[src/rtl/instr_controller.sv]
// Instruction register, decoder and control FSM for the SRM datapath.
// Latches a 16-bit instruction and sequences read, execute and write-back cycles.
module instr_controller (
    input  logic        clk,
    input  logic        reset,
    input  logic        s,
    input  logic        load,
    input  logic [15:0] in,
    output logic        w,
    output logic [2:0]  readnum,
    output logic [2:0]  writenum,
    output logic        write,
    output logic [1:0]  vsel,
    output logic        loada,
    output logic        loadb,
    output logic        loadc,
    output logic        loads,
    output logic        asel,
    output logic        bsel,
    output logic [1:0]  shift,
    output logic [1:0]  ALUop,
    output logic [15:0] sximm8
);

    localparam logic [2:0] S_WAIT      = 3'd0;
    localparam logic [2:0] S_DECODE    = 3'd1;
    localparam logic [2:0] S_GET_A     = 3'd2;
    localparam logic [2:0] S_GET_B     = 3'd3;
    localparam logic [2:0] S_EXEC      = 3'd4;
    localparam logic [2:0] S_WRITE_REG = 3'd5;
    localparam logic [2:0] S_WRITE_IMM = 3'd6;

    logic [2:0]  state_reg, state_next;
    logic [15:0] ir_reg;

    logic [2:0] opcode, rn, rd, rm;
    logic [1:0] op;
    logic       is_mov_imm, is_mov_reg, is_alu, is_cmp, is_mvn;

    assign opcode = ir_reg[15:13];
    assign op     = ir_reg[12:11];
    assign rn     = ir_reg[10:8];
    assign rd     = ir_reg[7:5];
    assign rm     = ir_reg[2:0];

    assign is_mov_imm = (opcode == 3'b110) && (op == 2'b10);
    assign is_mov_reg = (opcode == 3'b110) && (op == 2'b00);
    assign is_alu     = (opcode == 3'b101);
    assign is_cmp     = is_alu && (op == 2'b01);
    assign is_mvn     = is_alu && (op == 2'b11);

    // IR only accepts a new word while idle, so it is stable for a whole instruction.
    always_ff @(posedge clk or posedge reset) begin
        if (reset) begin
            state_reg <= S_WAIT;
            ir_reg    <= 16'h0000;
        end else begin
            state_reg <= state_next;
            if (load && (state_reg == S_WAIT))
                ir_reg <= in;
        end
    end

    always_comb begin
        state_next = state_reg;
        case (state_reg)
            S_WAIT:      if (s) state_next = S_DECODE;
            S_DECODE: begin
                if (is_mov_imm)                state_next = S_WRITE_IMM;
                else if (is_mov_reg || is_mvn) state_next = S_GET_B;
                else if (is_alu)               state_next = S_GET_A;
                else                           state_next = S_WAIT;
            end
            S_GET_A:     state_next = S_GET_B;
            S_GET_B:     state_next = S_EXEC;
            S_EXEC:      state_next = is_cmp ? S_WAIT : S_WRITE_REG;
            S_WRITE_REG: state_next = S_WAIT;
            S_WRITE_IMM: state_next = S_WAIT;
            default:     state_next = S_WAIT;
        endcase
    end

    assign shift  = ir_reg[4:3];
    assign sximm8 = {{8{ir_reg[7]}}, ir_reg[7:0]};
    // MOV reg computes 0 + shifted B, so only the ALU group passes op through.
    assign ALUop  = is_alu ? op : 2'b00;
    assign bsel   = 1'b0;

    always_comb begin
        w        = 1'b0;
        readnum  = 3'd0;
        writenum = 3'd0;
        write    = 1'b0;
        vsel     = 2'b00;
        loada    = 1'b0;
        loadb    = 1'b0;
        loadc    = 1'b0;
        loads    = 1'b0;
        asel     = 1'b0;
        case (state_reg)
            S_WAIT:  w = 1'b1;
            S_GET_A: begin
                readnum = rn;
                loada   = 1'b1;
            end
            S_GET_B: begin
                readnum = rm;
                loadb   = 1'b1;
            end
            S_EXEC: begin
                loadc = ~is_cmp;
                loads = 1'b1;
                asel  = is_mov_reg || is_mvn;
            end
            S_WRITE_REG: begin
                write    = 1'b1;
                vsel     = 2'b00;
                writenum = rd;
            end
            S_WRITE_IMM: begin
                write    = 1'b1;
                vsel     = 2'b10;
                writenum = rn;
            end
            default: ;
        endcase
    end

endmodule

[config.mk]
export PLATFORM = asap7
export DESIGN_NAME = instr_controller
export DESIGN_NICKNAME = d
export VERILOG_FILES = /design/src/rtl/instr_controller.sv
export SDC_FILE = /design/constraint.sdc
export NUM_CORES = 1
export LEC_CHECK = 0
export BUFFER_PORTS_ARGS = -buffer_cell BUFx2_ASAP7_75t_R
export CORE_ASPECT_RATIO = 1.25
export CORE_MARGIN = 1
export CORE_UTILIZATION = 51
export CORNER = BC
export CTS_BUF_LIST = BUFx2_ASAP7_75t_R
export DETAILED_ROUTE_END_ITERATION = 12
export PLACE_DENSITY = 0.83
export SYNTH_ARGS = -nofsm -noshare
export SYNTH_HDL_FRONTEND = slang
export SYNTH_SLANG_ARGS = --single-unit
[constraint.sdc]
# times in ps, capacitances in fF
create_clock -name clk -period 180 [get_ports clk]
set_input_delay 18 -clock clk [delete_from_list [all_inputs] [get_ports clk]]
set_output_delay 18 -clock clk [all_outputs]
set_load 3 [all_outputs]
-- Word-level counts from Yosys, hierarchy flattened
Cells that the tools add are included.
- multiplexer cells: 17
- reduce and logical (&&, ||, !) cells: 9
- equal/unequal tests: 12
- bitwise logic cells: 1
- operators with widths (kind ; number):
    3-bit == test (second input constant) ; 5
    3-bit one-hot mux with 5 select lines ; 1
    3-bit one-hot mux with 2 select lines ; 2
    3-bit two-way mux ; 3
    2-bit two-way mux ; 4
    1-bit two-way mux ; 7
    3-bit by 2-bit == test with 1-bit output (second input constant) ; 2
    1-bit logical AND ; 5
    2-bit == test (second input constant) ; 2
    3-bit by 1-bit == test with 1-bit output (second input constant) ; 1
    3-bit zero test ; 1
    2-bit by 1-bit == test with 1-bit output (second input constant) ; 1
    2-bit zero test ; 1
    2-bit inequality test (second input constant) ; 1
    2-bit OR reduction ; 1
    1-bit logical OR ; 1
    1-bit NOT ; 1
- word-level logic and storage cells: 41
- flip-flop bits (word level): 19

-- Logic depth before layout (Yosys ltp)
Gate-level depths: netlist (run 1).
- depth in word-level cells: 6
- mapped depth: 6

-- Least setup slack after synthesis (run 1)
Ideal clock, no wire load.
- path kind: register to output
- from: reg state_reg[1]
- to: out writenum[0]
- data arrival time: 136.5 ps
- data required time: 162.0 ps
- stages on the path, launching flop included: 5
- buffers on the path: 0
- slack: 25.5 ps
- cell sequence: DFFASRHQNx1 INVx1 NAND2x1 OAI22x1 AND2x2
- longest elaborated chain between the ends: 2
- elaborated cells on any way between the ends: 3
- those cells by class: eq/ne (2); mux (1)
- ends and longest elaborated chain (item ; RTL line ; source):
    start, declared ; 33 ; logic [2:0] state_reg, state_next;
    start signal, assigned ; 58 ; state_reg <= state_next;
    3-bit == test ; 100 ; case (state_reg)
    3-bit one-hot mux with 2 select lines * ; 100 ;
    end, declared ; 11 ; output logic [2:0] writenum,
Mark *: on every way between the ends. The rest lies on a longest branch, timed or not.

-- Worst setup path after layout (run 1)
- from: reg ir_reg[13]
- to: out asel
- longest elaborated chain between the ends: 4
- elaborated cells on any way between the ends: 6
- those cells by class: eq/ne (2); mux (1); reduce/logical (3)
- ends and longest elaborated chain (item ; RTL line ; source):
    start, declared ; 34 ; logic [15:0] ir_reg;
    start signal, assigned ; 60 ; ir_reg <= in;
    3-bit == test, on equally long branches ; 47, 48 ;
    1-bit logical AND, on equally long branches ; 47, 50 ;
    1-bit logical OR * ; 113 ; asel = is_mov_reg || is_mvn;
    1-bit two-way mux * ; 100 ;
    end, declared ; 18 ; output logic asel,
Marked as above.

==> impl_results.md, run 1 <==
- CTS tree: done
- Inst Count DP: 231
- Slew Limit Headroom: 64.7%
- Starting Density: 54.3%
- Routed M2 length: 123 um
- WL/cell: 1.59 um
- Share of layout cells above drive strength 1: 57.6%
- Routed Antenna Nets: 0
- Skew-Pair Late Insertion Delay: 34 ps
- CP peak stage delay: 55 ps
- Height of the die: 8.55 um
- Slew Limit Fails: 0
- Cell Area, Synth: 17.5 um^2
- Clk buf depth: 2
- Gr usage total: 8.29%
- Crit share post-route: 105%
- Yosys warnings: 1
- Die X-Extent: 7.24 um
- Die Area: 61.8 um^2
- Post-synth ARST share: 100%
- Site row count: 23
- RSZ-0062 raised after global routing: true
- Pwr Density: 47100 nW/um^2
- FF+latch count, synth: 19
- Synth area leader: DFFASRHQNx1
- Max Cap Violations: 0
- Vias/cell: 5.73
- Sequential fraction of the synthesis area: 41.2%
- Inserted Diodes: 0
- Worst VDD drop: 27600 uV
- Finished Cell Area: 25.7 um^2
- Critical Path RT: 162 ps
- Dpl hpwl: 282 um
- Crit-path slowest cell: DFFASRHQNx1
- Ys flop type: DFFASRHQNx1
- Largest net degree at the start of global routing: 22
- Worst-path clk slew: 25 ps
- Core region area: 32.2 um^2
- Area Growth Syn to Fin: 47.1%
- Post-synth top cells: BUFx2 (21), DFFASRHQNx1 (19), OA21x2 (16)
- Num CTS Buffers: 3
- Crit end category: output pin
- Placed cell area: 21.6 um^2
- Top area cells in the synthesized netlist: DFFASRHQNx1 (41%), OA21x2 (9.3%), BUFx2 (8.8%)
- WP data arrival: 170 ps
- Max Clk Rate: 5.31 GHz
- Setup crit start kind: flop
- M3 routed WL: 219 um
- First-pass GRT wire length: 638 um
- Kind of critical path: reg -> out
- Setup WS pre-CTS: 15.1 ps
- # port buffers: 53
- Drt first pass iters: 2
- Top cell type's share of synthesized area: 41.2%
- CP Max Fanout: 5
- HP Class: in -> async
- Clk sinks: 19
- Status: finished with violations
- Violated checks: negative setup slack
- Vias in the first global route: 1451
- Max reg flops: 16
- Post-Route WL: 429 um
- DR iter-0 viols: 10
- Pleak: 14.7 nW
- Final std cells w/o fill: 270
- Final hold violation count: 0
- Gpl congestion: 0.483
- Actual slew at the worst max-slew pin: 113 ps
- Average size of a mapped cell: 0.129 um^2
- Htree depth: 1
- Final setup fails: 9
- Final nets: 245
- Worst Reg-to-Reg Cells: 4
- Via count: 1547
- Grt ovf: 0
- PnR worst setup slack: -8.24 ps
- Most frequent CP cell: NAND2x1
- Remaining DRCs: 0
- Clock Tree Root: BUFx2
- Cell chain of the critical path: NAND2x1 > OR3x1 > NAND2x1 > AND3x1 > BUFx3
- Post-synthesis cell count: 136
- Yosys cell types: 25
- Final min period: 188 ps
- Clock Skew: 2.43 ps
- I/O pin cnt: 56
- M4 wire length: 45 um
- Most numerous cell in the Yosys netlist: BUFx2
## cells in the final DEF, fill, tap and decap left out, types with 5 or more instances in the layout
| cell | netlist | routed |
|---|---|---|
| BUFx2 | 21 | 61 |
| NAND2x1 | 12 | 11 |
| AND2x2 | 5 | 5 |
| AO21x1 | 14 | 14 |
| OA21x2 | 16 | 16 |
| DFFASRHQNx1 | 19 | 19 |
| BUFx3 | 3 | 22 |
| BUFx6f | 3 | 11 |
| TIEHIx1 | 1 | 19 |
| INVx1 | 14 | 11 |
## metrics by stage
stage | utilization [%] | hold WS, ps | setup TNS [ps] | total power, mW
after detailed placement | 67.2 | 34.4 | 0 | 0.983
final | 79.9 | 5.45 | -32.0 | 1.21
after global routing | 79.9 | 4.73 | -81.0 | 1.24
after CTS | 76.3 | 6.62 | -30.9 | 1.14
after global placement | 67.2 | 34.3 | 0 | 0.974
after floorplan | - | 22.9 | 0 | 0.916
## cells by family (layout without fill, tap and decap cells)
kind of cell	Yosys count	count (layout)	share of synthesized area (%)
flip-flops	19	19	41.2
other	2	21	0.500
buffers and inverters	42	110	16.8
AND/OR/NAND/NOR	32	33	17.3
AO/OA/AOI/OAI	41	41	24.2
## path summary, 6_finish.rpt
| kind | endpoint | slack (ps) | from |
|---|---|---|---|
| worst max register to register | ir_reg[6] | 11 | state_reg[0] |
| worst max-delay path | asel | -8 | ir_reg[13] |
| worst min register to register | state_reg[1] | 56 | state_reg[2] |
| max in group asynchronous | ir_reg[12] | 154 | reset |
| min in group clk | ir_reg[13] | 7 | in[13] |
| worst min-delay path | ir_reg[10] | 5 | reset |
## layer usage
metal	vias up	track usage, %	share of wire (%)
M1	585	-	-
M2	801	14.1	29
M3	125	18.2	51
M4	36	3.17	10
M5	0	5.06	9.3
M6	0	0	0
M7	-	0	0
## area by class of cell
class	count	area [um^2]
clock buffer	3	0.219
clock inverter	1	0.0583
fill	173	6.47
inverter	15	0.744
multi-input combinational	74	7.48
sequential	19	7.20
tap	46	1.34
tie	21	0.919
timing repair buffer	91	7.76
## repair_timing
| item | 4_1_cts | 5_1_grt |
|---|---|---|
| setup buffers | 14 | 5 |
| endpoints found under the hold margin | 16 | 0 |
| hold buffers | 16 | 0 |
| gates cloned | 0 | 1 |
| gates resized for setup | 7 | 22 |
| setup endpoints to repair | 14 | 12 |
| pin swaps | 4 | 13 |
## worst max-delay path: cells and delay by family, from the launching register on
kind	cells	cell delay [ps]
buffers and inverters	1	15
DFF	1	55
and+or+nand+nor	4	65
## where the power goes
group | switching [mW] | leakage, nW | internal, mW
combinational | 0.395 | 12.3 | 0.403
sequential | 0.0676 | 2.29 | 0.270
clock | 0.0516 | 0.163 | 0.0246
total | 0.514 | 14.7 | 0.698
Note: power is estimated with default switching activity, not from simulation.
==> inputs of run 2 (changes only) <==
Settings changed: CTS_BUF_LIST BUFx2_ASAP7_75t_R to BUFx8_ASAP7_75t_R, MAX_ROUTING_LAYER set to M5, REMOVE_ABC_BUFFERS set to 1.
==> run 2 against run 1 <==
The run still ends with negative setup slack unresolved. Flip-flop and latch count did not move. Combinational power fell by 2%. Setup slack improved by 4.3 ps. Total power rose by 3.6%. Non-clock buffer count rose by 1. Utilization rose by 0.77 points. Cell count did not move. Critical endpoint is now writenum[1].
==> impl_results.md, run 2 (synthesis results as in run 1) <==
- Routed M2 length: 144 um
- Crit share post-route: 102%
- Site row count: 23
- Area Growth Syn to Fin: 48.5%
- Clock Skew: 1.34 ps
- Max reg flops: 16
- Skew-Pair Late Insertion Delay: 34 ps
- Remaining DRCs: 0
- First-pass GRT wire length: 668 um
- I/O pin cnt: 56
- Largest net degree at the start of global routing: 22
- Final hold violation count: 0
- CTS tree: done
- Gate power share: 62.5%
- Via count: 1452
- Slew Limit Headroom: 64.5%
- Crit end category: output pin
- Worst VDD drop: 30200 uV
- Htree depth: 1
- Actual slew at the worst max-slew pin: 114 ps
- Drt first pass iters: 2
- M3 routed WL: 203 um
- HP Class: in -> reg
- Seq pwr share: 27.0%
- DR iter-0 viols: 34
- M4 wire length: 32 um
- Max Cap Violations: 0
- Max Clk Rate: 5.44 GHz
- Sw Pwr: 0.506 mW
- Height of the die: 8.55 um
- CP Max Fanout: 6
- P_int: 0.749 mW
- Clock Tree Root: BUFx8
- Footprint of the multi-input gates: 7.49 um^2
- WL/cell: 1.50 um
- Final Core Density: 80.7%
- # port buffers: 53
- RSZ-0062 raised after global routing: true
- Final min period: 184 ps
- Inserted Diodes: 0
- WP data arrival: 166 ps
- Clk buf depth: 2
- Die Area: 61.8 um^2
- Worst-path clk slew: 12 ps
- Routed Antenna Nets: 0
- Grt ovf: 0
- FILL cells: 158
- Pwr Density: 48400 nW/um^2
- Violated checks: negative setup slack
- Critical Path RT: 162 ps
- Core region area: 32.2 um^2
- Dpl hpwl: 290 um
- Final hold slack: 9.80 ps
- Post-Route WL: 406 um
- Clk sinks: 19
- Most frequent cells in the layout: BUFx2 (58), BUFx3 (26), DFFASRHQNx1 (19), TIEHIx1 (19), OA21x2 (16)
- Reg area: 7.20 um^2
- Clock power share: 10.5%
- Kind of critical path: reg -> out
- Slew Limit Fails: 0
- Final nets: 245
- Share of layout cells above drive strength 1: 58.0%
- PnR worst setup slack: -3.92 ps
- Vias/cell: 5.38
- Status: finished with violations
- Final setup fails: 6
- Commonest non-fill, non-tap cell in the layout: BUFx2
- Pleak: 15.0 nW
- Sw Ratio: 40.3%
- Num CTS Buffers: 3
- Gpl congestion: 0.574
- Starting Density: 54.3%
- Gr usage total: 11.2%
- Die X-Extent: 7.24 um
- Vias in the first global route: 1515
- Setup crit start kind: flop
-- run 2: layout make-up --
type / count / share of cell area (%)
Tie cell: 21 / 3.54
Clock buffer: 3 / 2.02
Inverter: 15 / 2.92
Clock inverter: 1 / 0.225
Multi-Input combinational cell: 73 / 28.9
Timing Repair Buffer: 92 / 29.5
Tap cell: 46 / 5.17
Sequential cell: 19 / 27.7
-- run 2: metal layers --
metal | track usage, % | part of all wire [%] | up-vias
M7 | - | 0 | -
M1 | - | - | 584
M4 | 2.97 | 7.9 | 25
M2 | 17.2 | 35 | 745
M3 | 18.1 | 50 | 98
M6 | - | 0 | 0
M5 | 3.66 | 6.2 | 0
-- run 2: worst paths after layout --
path | from | to | slack (ps) | depth (start not counted)
worst max-delay path | state_reg[0] | writenum[1] | -4 | 5
worst min-delay path | in[5] | ir_reg[5] | 10 | 3
worst max register to register | state_reg[0] | ir_reg[11] | 19 | 5
worst min register to register | ir_reg[10] | ir_reg[10] | 56 | 2
max in group asynchronous | reset | state_reg[0] | 152 | 2
min in group asynchronous | reset | ir_reg[5] | 11 | 2
-- run 2: power groups by stage --
stage	sequential (mW)	clock (mW)	combinational (mW)
floorplan	0.354	0	0.445
global placement	0.354	0	0.619
detailed placement	0.356	0	0.629
CTS	0.338	0.131	0.746
global route	0.343	0.135	0.816
finish	0.339	0.131	0.785
-- run 2: stage by stage --
step	std cells	TNS, ps	setup WS [ps]	cell area [um^2]	power [mW]
6_report	270	-15.3	-3.92	26.0	1.26
5_1_grt	270	-44.6	-9.19	26.0	1.29
2_1_floorplan	128	0	3.05	16.1	0.799
3_5_place_dp	231	0	11.6	21.6	0.984
3_3_place_gp	231	0	15.1	21.6	0.973
4_1_cts	266	-6.33	-2.72	25.2	1.22
-- run 2: worst max-delay path: stages, from the launching register on --
cell and delay (ps):
DFFASRHQNx1 50, BUFx3 24, NAND2x2 17, OAI22x1 10, AND2x2 18, BUFx6f 13
-- run 2: timing repair --
action / CTS / global route
endpoints found under the setup margin: 14 / 11
setup buffers: 15 / 4
hold buffers: 16 / 0
resized for setup: 15 / 11
endpoints found under the hold margin: 16 / 0
pin swaps: 9 / 7
==> inputs of run 3 (changes only) <==
Settings changed: CORE_ASPECT_RATIO 1.25 to 0.75, CTS_CLUSTER_SIZE set to 40.
==> run 3 against run 2 <==
The run still ends with negative setup slack unresolved. Maximum frequency about the same. Wire length up 1.7%. Clock skew down 0.58 ps. Sequential power about the same. Setup slack about the same. Combinational power down 6.0%. Die area up 0.16%. First-iteration DRC count down 26%. Global-route usage down 0.27 points. Non-clock buffer count down 5. Critical endpoint is now asel. Largest cell class is now multi-input gates. Largest power group unchanged.
==> impl_results.md, run 3 (synthesis results as in run 1) <==
- Footprint of the multi-input gates: 7.39 um^2
- Actual slew at the worst max-slew pin: 123 ps
- HP Class: in -> reg
- I/O pin cnt: 56
- Setup crit start kind: flop
- Site row count: 18
- Dpl hpwl: 298 um
- Pwr Density: 49100 nW/um^2
- Most frequent cells in the layout: BUFx2 (67), DFFASRHQNx1 (19), TIEHIx1 (19), BUFx3 (18), OA21x2 (16)
- Vias in the first global route: 1428
- WP data arrival: 166 ps
- Inst Count DP: 221
- M4 wire length: 45 um
- Reg area: 7.20 um^2
- RSZ-0062 raised after global routing: true
- Final Core Density: 75.7%
- Drt first pass iters: 3
- Status: finished with violations
- Height of the die: 7.07 um
- Max Clk Rate: 5.44 GHz
- DR iter-0 viols: 25
- Crit share post-route: 102%
- Placed cell area: 21.3 um^2
- Finished Cell Area: 24.6 um^2
- Crit path launch: ir_reg[13]
- FILL cells: 150
- Commonest non-fill, non-tap cell in the layout: BUFx2
- GR Layer Usage M4: 3.38%
- Max reg flops: 16
- GRT M3 Usage: 16.0%
- Max Cap Violations: 0
- Gr usage total: 10.9%
- Num CTS Buffers: 3
- Via count: 1517
- GRT busiest layer: M2
- Final nets: 240
- Skew-Pair Late Insertion Delay: 33 ps
- Grt ovf: 0
- Die X-Extent: 8.76 um
- Final min period: 184 ps
- CP Max Fanout: 5
- Worst R2R Start: state_reg[1]
- # port buffers: 53
- Worst-path clk slew: 12 ps
- M3 routed WL: 185 um
- Pleak: 13.5 nW
- Inserted Diodes: 0
- Final hold violation count: 0
- Worst VDD drop: 10600 uV
- M2 Usage GRT: 17.5%
- Critical Path RT: 162 ps
- Clk buf depth: 2
- Share of layout cells above drive strength 1: 57.1%
- PnR worst setup slack: -3.95 ps
- Crit end category: output pin
- Slew Limit Headroom: 61.5%
- Starting Density: 53.7%
- Clock Skew: 0.754 ps
- Hold path startpoint: in[6]
- Slew Limit Fails: 0
- Htree depth: 1
- Final setup fails: 5
- Core region area: 32.5 um^2
- Final std cells w/o fill: 255
- Routed M2 length: 154 um
- Area Growth Syn to Fin: 41.0%
- Die Area: 61.9 um^2
- First-pass GRT wire length: 654 um
- Gpl congestion: 0.582
- Total Power: 1.21 mW
- CTS tree: done
- Remaining DRCs: 0
- Largest net degree at the start of global routing: 22
- Clock Tree Root: BUFx8
- Post-Route WL: 413 um
- WL/cell: 1.62 um
- Kind of critical path: reg -> out
- Routed Antenna Nets: 0
- Violated checks: negative setup slack
- Clk sinks: 19
- Vias/cell: 5.95
-- run 3: path summary, 6_finish.rpt --
kind	endpoint	slack, ps	cells past startpoint
max in group asynchronous	ir_reg[11]	147	2
worst min register to register	ir_reg[9]	56	2
worst min-delay path	ir_reg[6]	10	3
min in group asynchronous	ir_reg[4]	11	2
worst max-delay path	asel	-4	5
worst max register to register	ir_reg[11]	6	5
-- run 3: what timing repair did --
action                                 4_1_cts  5_1_grt
hold buffers                                16        0
setup buffers                                8        7
setup endpoints to repair                   13        8
endpoints found under the hold margin       16        0
pin swaps                                    5        3
resized for setup                            7        2
-- run 3: stage by stage --
stage | setup TNS, ps | setup slack, ps | hold slack [ps]
6_report | -6.40 | -3.95 | 9.88
5_1_grt | -29.2 | -8.06 | 9.52
4_1_cts | -7.39 | -6.30 | 9.76
3_5_place_dp | 0 | 15.0 | 34.5
3_3_place_gp | 0 | 18.9 | 34.3
2_1_floorplan | 0 | 3.05 | 22.9
-- run 3: power by group --
part	internal, mW	switching [mW]
combinational	0.361	0.377
sequential	0.272	0.0685
clock	0.0774	0.0550
-- run 3: worst max-delay path, cell delays in order (launching register included) --
cell and delay (ps):
DFFASRHQNx1 53, NAND2x1 12, OR3x1 23, NAND2x1 10, AND3x1 19, BUFx3 15
-- run 3: layout make-up --
class | instances | share of cell area [%]
inverter | 15 | 3.02
clock inverter | 1 | 0.237
clock buffer | 3 | 2.13
tie | 21 | 3.73
multi-input combinational | 73 | 30.0
timing repair buffer | 87 | 27.4
tap | 36 | 4.26
sequential | 19 | 29.2
-- run 3: routing by layer --
| metal | vias to the layer above | share of wire (%) |
|---|---|---|
| M2 | 784 | 37 |
| M4 | 34 | 11 |
| M1 | 574 | - |
| M5 | 0 | 6.8 |
| M3 | 125 | 45 |
| M7 | - | 0 |
| M6 | 0 | 0 |
